File: src/rtl/prefetch_queue_pkg.sv
// rtl/prefetch_queue_pkg.sv - shared types for the instruction prefetch queue
//
// Purpose: fetch FSM state encoding, the decoder window width shared with the
// pre-decoder, reset values and the segment:offset address helper.
// Ports: none (package).

package prefetch_queue_pkg;

   typedef enum logic {
      PF_IDLE = 1'b0,
      PF_REQ  = 1'b1
   } prefetch_state_e;

   // Bytes presented to the pre-decoder: opcode + modrm + disp16 + imm16.
   localparam int PREFETCH_WINDOW = 6;

   // Fetch restarts at FFFF:0000 so the first request targets 20'hFFFF0.
   localparam logic [15:0] PF_RESET_PS = 16'hFFFF;
   localparam logic [15:0] PF_RESET_PC = 16'h0000;

   // Word-aligned physical address; the sum wraps at 1 MB.
   function automatic logic [19:0] pf_phys_addr(input logic [15:0] ps,
                                                input logic [15:0] pc);
      return {ps, 4'h0} + {4'h0, pc & 16'hFFFE};
   endfunction

endpackage

File: src/rtl/prefetch_queue.sv
// rtl/prefetch_queue.sv - byte prefetch queue between bus unit and pre-decoder
//
// Purpose: fetches code words at PS:PC, buffers them in a shifting byte array
// and presents the head bytes and head offset to the decoder. Flush redirects.
// Ports:
//   clk, reset_n                  clock, asynchronous active-low reset
//   flush, flush_ps, flush_pc     discard queue and redirect fetch
//   suspend                       inhibit new fetch requests
//   fetch_req, fetch_addr         word fetch request / physical address
//   fetch_ack, fetch_data         request accepted, word returned same cycle
//   window, valid_count, head_pc  head bytes, valid byte count, head offset
//   consume, consume_size         decoder pops consume_size bytes

module prefetch_queue
   import prefetch_queue_pkg::*;
#(
   parameter int QUEUE_BYTES  = 8,
   parameter int WINDOW_BYTES = PREFETCH_WINDOW
) (
   input  logic                      clk,
   input  logic                      reset_n,
   input  logic                      flush,
   input  logic [15:0]               flush_ps,
   input  logic [15:0]               flush_pc,
   input  logic                      suspend,
   output logic                      fetch_req,
   output logic [19:0]               fetch_addr,
   input  logic                      fetch_ack,
   input  logic [15:0]               fetch_data,
   output logic [8*WINDOW_BYTES-1:0] window,
   output logic [3:0]                valid_count,
   output logic [15:0]               head_pc,
   input  logic                      consume,
   input  logic [3:0]                consume_size
);

   localparam int QW = 8 * QUEUE_BYTES;
   localparam int CW = $clog2(QUEUE_BYTES + 1);

   logic [QW-1:0]   store_q, store_d;
   logic [CW-1:0]   count_q, count_d;
   logic [15:0]     head_pc_q, head_pc_d;
   logic [15:0]     fetch_ps_q, fetch_ps_d;
   logic [15:0]     fetch_pc_q, fetch_pc_d;
   logic            discard_low_q, discard_low_d;
   prefetch_state_e state_q;
   logic            fetch_req_q;

   logic            ack_en;
   logic [CW-1:0]   cons_amt;
   logic [CW-1:0]   bytes_in;
   logic [CW-1:0]   survive;
   logic [CW+2:0]   cons_shamt;
   logic [CW+2:0]   surv_shamt;
   logic [15:0]     in_word;
   logic [QW-1:0]   keep_mask;
   logic            issue_ok;
   logic            go_req;

   // Data is only taken while a request is actually outstanding.
   assign ack_en   = fetch_ack && (state_q == PF_REQ);
   assign cons_amt = consume ? CW'(consume_size) : '0;
   assign bytes_in = ack_en ? (discard_low_q ? CW'(1) : CW'(2)) : '0;
   // After a flush to an odd offset, the even byte of the first word is
   // not part of the instruction stream.
   assign in_word  = discard_low_q ? {8'h00, fetch_data[15:8]} : fetch_data;
   assign survive  = count_q - cons_amt;
   assign cons_shamt = {cons_amt, 3'b000};
   assign surv_shamt = {survive, 3'b000};
   assign keep_mask  = (QW'(1) << surv_shamt) - QW'(1);

   always_comb begin
      store_d       = store_q;
      count_d       = count_q;
      head_pc_d     = head_pc_q;
      fetch_ps_d    = fetch_ps_q;
      fetch_pc_d    = fetch_pc_q;
      discard_low_d = discard_low_q;
      if (flush) begin
         // Stale storage is left in place; count=0 makes it invisible.
         count_d       = '0;
         head_pc_d     = flush_pc;
         fetch_pc_d    = flush_pc;
         fetch_ps_d    = flush_ps;
         discard_low_d = flush_pc[0];
      end else begin
         // Pop from the head, then append the new bytes right after the
         // survivors so a consume and an ack can share a cycle.
         store_d = ((store_q >> cons_shamt) & keep_mask)
                 | (ack_en ? (QW'(in_word) << surv_shamt) : '0);
         count_d   = survive + bytes_in;
         head_pc_d = head_pc_q + 16'(cons_amt);
         if (ack_en) begin
            fetch_pc_d    = fetch_pc_q + 16'd2;
            discard_low_d = 1'b0;
         end
      end
   end

   // A request is only issued when a full word is guaranteed to fit.
   assign issue_ok = !suspend && (count_d <= CW'(QUEUE_BYTES - 2));

   always_comb begin
      go_req = 1'b1;
      if (flush || state_q == PF_IDLE || ack_en) begin
         go_req = issue_ok;
      end
   end

   always_ff @(posedge clk or negedge reset_n) begin
      if (!reset_n) begin
         state_q     <= PF_IDLE;
         fetch_req_q <= 1'b0;
      end else begin
         case (state_q)
            PF_IDLE: begin
               if (go_req) begin
                  state_q     <= PF_REQ;
                  fetch_req_q <= 1'b1;
               end
            end
            PF_REQ: begin
               // suspend alone never cancels an issued request; flush does.
               if (flush || ack_en) begin
                  state_q     <= go_req ? PF_REQ : PF_IDLE;
                  fetch_req_q <= go_req;
               end
            end
            default: begin
               state_q     <= PF_IDLE;
               fetch_req_q <= 1'b0;
            end
         endcase
      end
   end

   always_ff @(posedge clk or negedge reset_n) begin
      if (!reset_n) begin
         store_q       <= '0;
         count_q       <= '0;
         head_pc_q     <= 16'h0000;
         fetch_ps_q    <= PF_RESET_PS;
         fetch_pc_q    <= PF_RESET_PC;
         discard_low_q <= 1'b0;
      end else begin
         store_q       <= store_d;
         count_q       <= count_d;
         head_pc_q     <= head_pc_d;
         fetch_ps_q    <= fetch_ps_d;
         fetch_pc_q    <= fetch_pc_d;
         discard_low_q <= discard_low_d;
      end
   end

   assign fetch_req   = fetch_req_q;
   assign fetch_addr  = pf_phys_addr(fetch_ps_q, fetch_pc_q);
   assign window      = store_q[8*WINDOW_BYTES-1:0];
   assign valid_count = 4'(count_q);
   assign head_pc     = head_pc_q;

   consume_legal_a: assert property (@(posedge clk) disable iff (!reset_n)
      consume |-> (consume_size != 4'd0) &&
                  (int'(consume_size) <= WINDOW_BYTES) &&
                  (int'(consume_size) <= int'(count_q)));

endmodule

File: config.mk
export PLATFORM = asap7
export DESIGN_NAME = prefetch_queue
export DESIGN_NICKNAME = d
export VERILOG_FILES = /design/src/rtl/prefetch_queue_pkg.sv /design/src/rtl/prefetch_queue.sv
export SDC_FILE = /design/constraint.sdc
export NUM_CORES = 1
export LEC_CHECK = 0
export BUFFER_PORTS_ARGS = -buffer_cell BUFx3_ASAP7_75t_R
export CORE_MARGIN = 1.5
export CORE_UTILIZATION = 35
export CORNER = BC
export CTS_CLUSTER_DIAMETER = 5
export CTS_CLUSTER_SIZE = 30
export DETAILED_ROUTE_END_ITERATION = 10
export GPL_TIMING_DRIVEN = 0
export PLACE_DENSITY = 0.62
export SYNTH_ARGS = -nofsm -noshare
export SYNTH_HDL_FRONTEND = slang
export SYNTH_SLANG_ARGS = --single-unit
export TNS_END_PERCENT = 30
File: constraint.sdc
# times in ps, capacitances in fF
create_clock -name clk -period 400 [get_ports clk]
set_input_delay 80 -clock clk [delete_from_list [all_inputs] [get_ports clk]]
set_output_delay 80 -clock clk [all_outputs]
set_load 1 [all_outputs]
[After elaboration in Yosys (flattened, before gate mapping)]
Cells that the tools add are included.
Storage, ports and cells
  register bits: 119
  latch bits: 0
  bits in writable memories: 0
  memory bits (read-only): 0
  input port bits: 58
  output and inout bits: 89
  word-level logic and storage cells: 49
  memories: 0
Operators by class
  add/subtract/negate cells: 6
  multiply operators: 0
  div/mod/pow operators: 0
  order comparisons: 1
  equal/unequal tests: 2
  shift-type cells: 3
  mux-type cells: 18
  bitwise operators: 3
  reductions and logical operators: 8
Operator list (count)
  $and A64 B64 Y64: 1
  $mux W16: 4
  $mux W64: 1
  $or A64 B64 Y64: 1
  $shl A1 B7 Y64 const A: 1
  $shl A16 B7 Y64: 1
  $shr A64 B7 Y64: 1
  $sub A64 B2 Y64 const B: 1
  $add A20 B16 Y20: 1
  $add A16 B2 Y16 const B: 1
  $add A16 B4 Y16: 1
  $mux W4: 2
  $mux W1: 7
  $add A4 B2 Y4: 1
  $le A4 B3 Y1 const B: 1
  $mux W2: 2
  $pmux W1 S2: 2
  $sub A4 B4 Y4: 1
  $logic_or A1 B1 Y1: 3
  $logic_and A1 B1 Y1: 2
  $ne A2 B1 Y1 const B: 1
  $ne A2 B2 Y1 const B: 1
  $reduce_and A2 Y1: 1
  $reduce_bool A2 Y1: 1
  other kinds (2): 2

[Depth between registers and ports, before layout]
Gate-level depths: netlist of the first run.
  depth in word-level cells: 10
  gate-level depth with buffers: 14
  depth with buffers taken out: 12

[Worst setup path after synthesis of the first run]
Ideal clock, no wire load.
  path kind: reg-to-output
  from: register fetch_pc_q[4]
  to: output port fetch_addr[19]
  arrival time: 313.3 ps
  required time: 320.0 ps
  slack: 6.7 ps
  stages on the path, launching flop included: 13
  buffers on the path: 0
  cell sequence: DFFASRHQNx1 > OA22x2 > OA22x2 > AO21x1 > INVx1 > FAx1 > MAJx2 > MAJx2 > OR3x1 > AO221x1 > OA211x2 > OR4x1 > XOR2x2
Between the ends
  word-level cells in the longest chain between the ends: 1
Ends and longest elaborated chain
  start, declared: line prefetch_queue.sv:44  | logic [15:0] fetch_pc_q, fetch_pc_d;
  start signal, assigned: line prefetch_queue.sv:150  | fetch_pc_q <= fetch_pc_d;
  $add A20 B16 Y20: line prefetch_queue_pkg.sv:24  | return {ps, 4'h0} + {4'h0, pc & 16'hFFFE};
  end, declared: line prefetch_queue.sv:27  | output logic [19:0] fetch_addr,
Every way passes these cells.

[Final worst setup path of the first run]
  from: register fetch_pc_q[5]
  to: output port fetch_addr[19]
Same word-level chain as after synthesis.

==> impl_metrics.ini, run 1 <==
[synth]
synth_comb_area_leader = compound AO/OA/AOI/OAI gates
synthArstFlopShare_pct = 100
synthXorXnorAreaFrac_pct = 6.62
ys_warn_count = 1
synth_compound_area_share_pct = 31.6
synth_ff_type = DFFASRHQNx1
synthAdderAreaFrac_pct = 1.30
synth_seq_cells = 118
syn-instance-count = 1134
syn_area_per_cell_sq_um = 0.127
synth_simple_gate_area_share_pct = 18.7
synth_area_sq_um = 144
synth.distinct_cells = 43
yosysSeqAreaShare_pct = 31.2

[layout]
antenna_cells = 0
fin_area_sq_um = 172
fill_cells = 2148
seq_area_sq_um = 44.7
fin_cells = 1586
drive_gt1_share_pct = 38.7
final_util_pct = 42.6
final_nets = 1488
multi_input_area_sq_um = 83.6
synthToLayoutAreaGrowth_pct = 19.8

[route]
ant_nets = 0
drc = 0
drt_iter0_drc = 368
viasPerCell = 8.00
drt-pass1-iter-count = 4
totalWireLength_um = 4720
routedWlPerCell_um = 2.98
routed-via-count = 12700

[grt]
grt_util_all_layers_pct = 10.4
grt_pass1_vias = 11000
grt_pass1_wl_um = 6780
grt-ovfl-total = 0
grt_start_max_net_pins = 49

[cts]
cts_root_buf = BUFx4
cts_resized = 0
cts_tree = built
cts_made_buffers = 17
cts_num_sinks = 118
ctsHoldBuffers = 0
clk_pin_slew_ps = 12
cts.path.max_buffers = 2
htree_levels = 4
clock_latency_ps = 71

[timing]
hold_slack_ps = 17.3
fin_skew_ps = 8.93
fmax_mhz = 2140
maxSlewHeadroom_pct = 66.2
drv_slew = 0
fin_tns_setup_ps = -246
worst_slew_pin_slew_ps = 108
post-route-period-util_pct = 117
period_needed_ps = 466
setup_viol = 5
hold_viol = 0
rsz0062_at_grt = true
finalWorstSetupSlack_ps = -66.4

[critical_path]
reg2reg_to = store_q[22]
r2r_setup_slack_ps = 90
endpoint_kind = output pin
crit_fanout = 4
critPathLaunchType = flip-flop
crit_type = flip-flop to output pin
worstPathRequired_ps = 320
arrival_ps = 386
r2r_cells = 7
r2r-start = valid_count[0]

[power_and_ir_drop]
internal-power_mw = 1.35
swShare_pct = 38.9
p_sw_uw = 863
clock_power_share_pct = 22.8
p_per_area_mw_per_mm2 = 12900
combPwrFrac_pct = 52.2
vdd_drop_max_mv = 3.08
pwr-share-seq_pct = 25.0
leakage_nw = 93.8
report.power.total_mw = 2.22

[floorplanning]
dieHeight_um = 23.3
coreArea_sq_um = 404
initial_core_util_pct = 35.6
rows = 74
die-area_sq_um = 541
fp.dieW_um = 23.3
ios = 147

[hold_path]
hold_class = input pin to async pin

[status]
violations = setup timing
status = finished with violations

[place]
dp_slack_ps = -31.0
routabilityCongestion = 0.682
dp_cells = 1545
hpwl_um = 3790
portBuffers = 144
placed_area_sq_um = 166

[flow_run]
cap_violations = 0
[state kept, by name, indices dropped and copies added (netlist names)]
name / cells
store_q: 64
fetch_ps_q: 16
head_pc: 16
fetch_pc_q: 15
valid_count: 4
discard_low_q: 1
fetch_req: 1
state_q: 1
[layout make-up]
type                       count  share of cell area [%]
multi-input combinational    769                    48.6
clock inverter                10                   0.500
buffer                       136                    6.02
sequential                   118                    26.0
tap                          148                    2.51
tie                          119                    3.03
inverter                     109                    2.78
timing repair buffer         156                    8.21
clock buffer                  21                    2.31
[worst max-delay path by stage]
stage,startpoint,end,slack [ps],cells after the start
floorplan,fetch_pc_q[4],fetch_addr[19],7,12
global placement,consume_size[1],head_pc[8],-28,14
detailed placement,consume_size[1],head_pc[8],-31,14
CTS,fetch_pc_q[5],fetch_addr[19],-69,13
global route,fetch_pc_q[5],fetch_addr[19],-76,13
finish,fetch_pc_q[5],fetch_addr[19],-66,13
[what timing repair did]
action	CTS	global route
pin swaps	13	3
setup buffers	8	2
endpoints found under the hold margin	0	0
endpoints found under the setup margin	6	6
[synthesized netlist by cell type, types with 12 or more instances]
library cell	count	share of area, %
OAI21x1	32	2.6
INVx1	108	3.3
AO22x1	41	3.7
AND4x1	12	0.85
OA21x2	43	3.1
OR2x2	25	1.5
AND2x2	61	3.7
AO221x1	49	5.0
BUFx2	124	6.3
NOR2x1	28	1.7
AO21x1	164	10
AOI211x1	16	1.9
OA211x2	23	1.9
XOR2x2	15	1.7
OR3x1	34	2.1
AO32x1	17	1.4
DFFASRHQNx1	118	31
XNOR2x2	41	4.6
NAND2x1	23	1.4
AND3x1	91	5.5
[routing by layer]
metal  part of all wire, %  vias up  global-route usage [%]  wire length, um
M1                       -     4445                       -                -
M2                      36     7079                    24.0             1700
M3                      47     1010                    19.8             2220
M4                      13      146                    3.97              624
M5                     3.7        6                    3.10              176
M6                   0.064        0                       0                3
M7                       0        -                       0                0
[critical path, stage by stage, from the launching register on]
cell	delay [ps]
DFFASRHQNx1	49
OA22x2	21
OA22x2	20
AO21x1	16
INVx1	9
FAx1	20
MAJx2	26
MAJx2	22
OR3x1	22
AO221x1	22
OA211x2	30
OR4x1	25
XOR2x2	24
BUFx3	12
[placed cells by master (no fill, tap or decap), types with 4 or more instances in the layout]
master,n
BUFx10,16
TIEHIx1,118
XNOR2x2,41
OAI22x1,8
BUFx2,126
NAND2x1,23
OA211x2,23
NOR2x1,28
OR2x2,25
BUFx6f,4
OAI21x1,32
MAJx2,8
AND2x2,61
OA21x2,43
AO21x1,164
AND3x1,91
AO221x1,49
AOI211x1,16
AO22x1,41
FAx1,4
DFFASRHQNx1,118
AND4x1,12
BUFx3,161
INVx1,108
XOR2x2,15
OR3x1,34
AO32x1,17
INVx4,5
OR4x1,8
[cells by family after synthesis]
family | Yosys count
buf+inv | 245
fa+ha+maj | 12
flops | 118
other cells | 2
compound gates | 403
xor+xnor | 59
simple gates | 295
[power by group through the flow]
stage | Sequential [mW] | Combinational [mW] | Clock, mW
floorplan | 0.540 | 0.850 | 0
global placement | 0.563 | 1.13 | 0
detailed placement | 0.563 | 1.14 | 0
CTS | 0.554 | 1.15 | 0.507
global route | 0.560 | 1.20 | 0.524
finish | 0.555 | 1.16 | 0.505
Note: power is estimated with default switching activity, not from simulation.
==> inputs of run 2 (changes only) <==
--- a/config.mk
+++ b/config.mk
@@ -5,6 +5,7 @@
 export SDC_FILE = /design/constraint.sdc
 export NUM_CORES = 1
 export LEC_CHECK = 0
+export ABC_AREA = 1
 export BUFFER_PORTS_ARGS = -buffer_cell BUFx3_ASAP7_75t_R
 export CORE_MARGIN = 1.5
 export CORE_UTILIZATION = 35
@@ -13,7 +14,7 @@
 export CTS_CLUSTER_SIZE = 30
 export DETAILED_ROUTE_END_ITERATION = 10
 export GPL_TIMING_DRIVEN = 0
-export PLACE_DENSITY = 0.62
+export PLACE_DENSITY = 0.61
 export SYNTH_ARGS = -nofsm -noshare
 export SYNTH_HDL_FRONTEND = slang
 export SYNTH_SLANG_ARGS = --single-unit
==> run 2 against run 1 <==
Effect of this change:
- utilization shrank 0.40 points
- critical path depth did not move
- combinational power increased by 22%
- synthesized cell count is 23% higher
- sequential power up 6.1%
- critical path type is now input pin to flip-flop
- fmax grew 18%
- setup slack gained 72 ps
- largest power group unchanged
- register-to-register slack better by 35 ps
- sequential share of layout area is 3.0 points lower
- global-route usage decreased by 0.26 points
- via count up 8.1%
- design area increased by 13%
- largest cell class unchanged
- the run now ends clean
==> impl_metrics.ini, run 2 <==
[synth]
synth_comb_area_leader = simple AND/OR/NAND/NOR gates
synth_area_sq_um = 164
synth_seq_cells = 118
synthXorXnorAreaFrac_pct = 4.71
yosysSeqAreaShare_pct = 27.3
ys_warn_count = 1
yosys.area.top_type = DFFASRHQNx1
synthAdderAreaFrac_pct = 0.740
synth_simple_gate_area_share_pct = 29.7
synthArstFlopShare_pct = 100
synth_most_common_cell = NOR2x1
ys_top_cells_by_count = NOR2x1, NAND2x1, AO21x1, AOI21x1, INVx1
synth.distinct_cells = 33
synth_area_leaders = DFFASRHQNx1, AOI21x1, NOR2x1
synth_top_area_share_pct = 27.3
syn_area_per_cell_sq_um = 0.117
synth_ff_type = DFFASRHQNx1
syn-instance-count = 1394
synth_compound_area_share_pct = 27.9

[timing]
hold_viol = 0
fin_skew_ps = 12.7
setup_viol = 0
finalWorstSetupSlack_ps = 6.04
maxSlewHeadroom_pct = 61.1
fmax_mhz = 2540
drv_slew = 0
worst_slew_pin_slew_ps = 125
hold_slack_ps = 25.4
period_needed_ps = 394
post-route-period-util_pct = 98.5

[floorplanning]
fp.dieW_um = 24.6
initial_core_util_pct = 35.5
rows = 79
die-area_sq_um = 606
coreArea_sq_um = 461
ios = 147
dieHeight_um = 24.6

[grt]
grt-ovfl-total = 0
grt_pass1_vias = 12200
grt_util_all_layers_pct = 10.1
grt_pass1_wl_um = 7500
grt_start_max_net_pins = 47

[layout]
top_register = store_q
drive_gt1_share_pct = 31.5
layout_commonest_cell = NOR2x1
largest_register_ffs = 64
synthToLayoutAreaGrowth_pct = 18.9
final_util_pct = 42.2
mostFrequentLayoutCells = NOR2x1, BUFx3, NAND2x1
fill_cells = 2496
antenna_cells = 0
multi_input_area_sq_um = 103
seq_area_sq_um = 44.7
final_nets = 1745

[critical_path]
crit_type = input pin to flip-flop
critPathLaunchType = input pin
endpoint_kind = flip-flop
arrival_ps = 440
worstPathRequired_ps = 446
crit_fanout = 10

[route]
drt-pass1-iter-count = 4
wl_m4_um = 647
routedWlPerCell_um = 2.81
drt_iter0_drc = 217
wl_m2_um = 1910
wl_m3_um = 2490
totalWireLength_um = 5210
ant_nets = 0
routed-via-count = 13700
viasPerCell = 7.40
drc = 0

[cts]
cts.path.max_buffers = 2
cts_num_sinks = 118
cts_tree = built
htree_levels = 4
clk_pin_slew_ps = 10
cts_root_buf = BUFx8
cts_made_buffers = 17
ctsHoldBuffers = 0
clock_latency_ps = 66

[power_and_ir_drop]
p_per_area_mw_per_mm2 = 14000
leakage_nw = 106
vdd_drop_max_mv = 4.51

[place]
dp_slack_ps = -34.7
portBuffers = 144
routabilityCongestion = 0.636
hpwl_um = 4190

[flow_run]
cap_violations = 0

[status]
status = finished, final reports clean

[hold_path]
hold_class = input pin to flip-flop
run 2: layout make-up:
type / count / share of cell area, %
flip-flops and latches: 118 / 23.0
tie cells: 119 / 2.68
well taps: 158 / 2.37
clock buffers: 23 / 3.31
plain buffers: 130 / 4.93
repair buffers: 154 / 7.17
inverters: 138 / 3.13
multi-input cells: 1005 / 53.0
clock inverters: 9 / 0.397
run 2: repair_timing:
item,in CTS,in global routing
pin swaps,3,4
setup endpoints to repair,4,1
resized for setup,2,1
setup buffers,4,4
run 2: worst max-delay path, cell delays in order:
cell,delay (ps)
BUFx3,17
NAND2x1,29
INVx1,29
BUFx2,37
BUFx2,40
FAx1,42
BUFx2,24
INVx1,30
NOR2x1,24
NAND2x1,16
AOI21x1,32
AOI21x1,18
AOI21x1,8
run 2: logic make-up (layout without fill, tap and decap cells):
family,Yosys count,in the layout
simple gates,527,527
xor+xnor,48,48
buf+inv,269,454
fa+ha+maj,7,7
other cells,2,119
flops,118,118
compound gates,423,423
run 2: metrics by stage:
stage / power [mW] / instances / setup TNS, ps / instance area (sq um)
after global routing: 2.80 / 1854 / -0.175 / 194
after global placement: 1.99 / 1813 / -1256 / 186
final: 2.72 / 1854 / 0 / 194
after detailed placement: 2.00 / 1815 / -1441 / 187
after CTS: 2.72 / 1851 / 0 / 194
after floorplan: 1.65 / 1511 / 0 / 169
run 2: where the power goes:
group	switching [mW]	total, mW	internal [mW]
clock network	0.245	0.717	0.472
registers	0.0972	0.589	0.491
logic	0.813	1.41	0.602
run 2: final timing paths:
kind,from,to,slack (ps),cells past startpoint
max,consume,store_q[53],6,13
min,flush_ps[1],fetch_ps_q[1],25,2
max reg2reg,valid_count[2],store_q[1],125,9
min reg2reg,store_q[29],store_q[29],40,1
max in group asynchronous,reset_n,store_q[35],279,2
min in group asynchronous,reset_n,fetch_pc_q[1],26,1
run 2: per-layer routing:
metal	GRT usage [%]	share of wire, %	up-vias
M3	20.0	48	1042
M2	23.2	37	7590
M7	0	0	-
M1	-	-	4922
M6	0	0.096	2
M5	2.44	3.1	6
M4	3.79	12	157
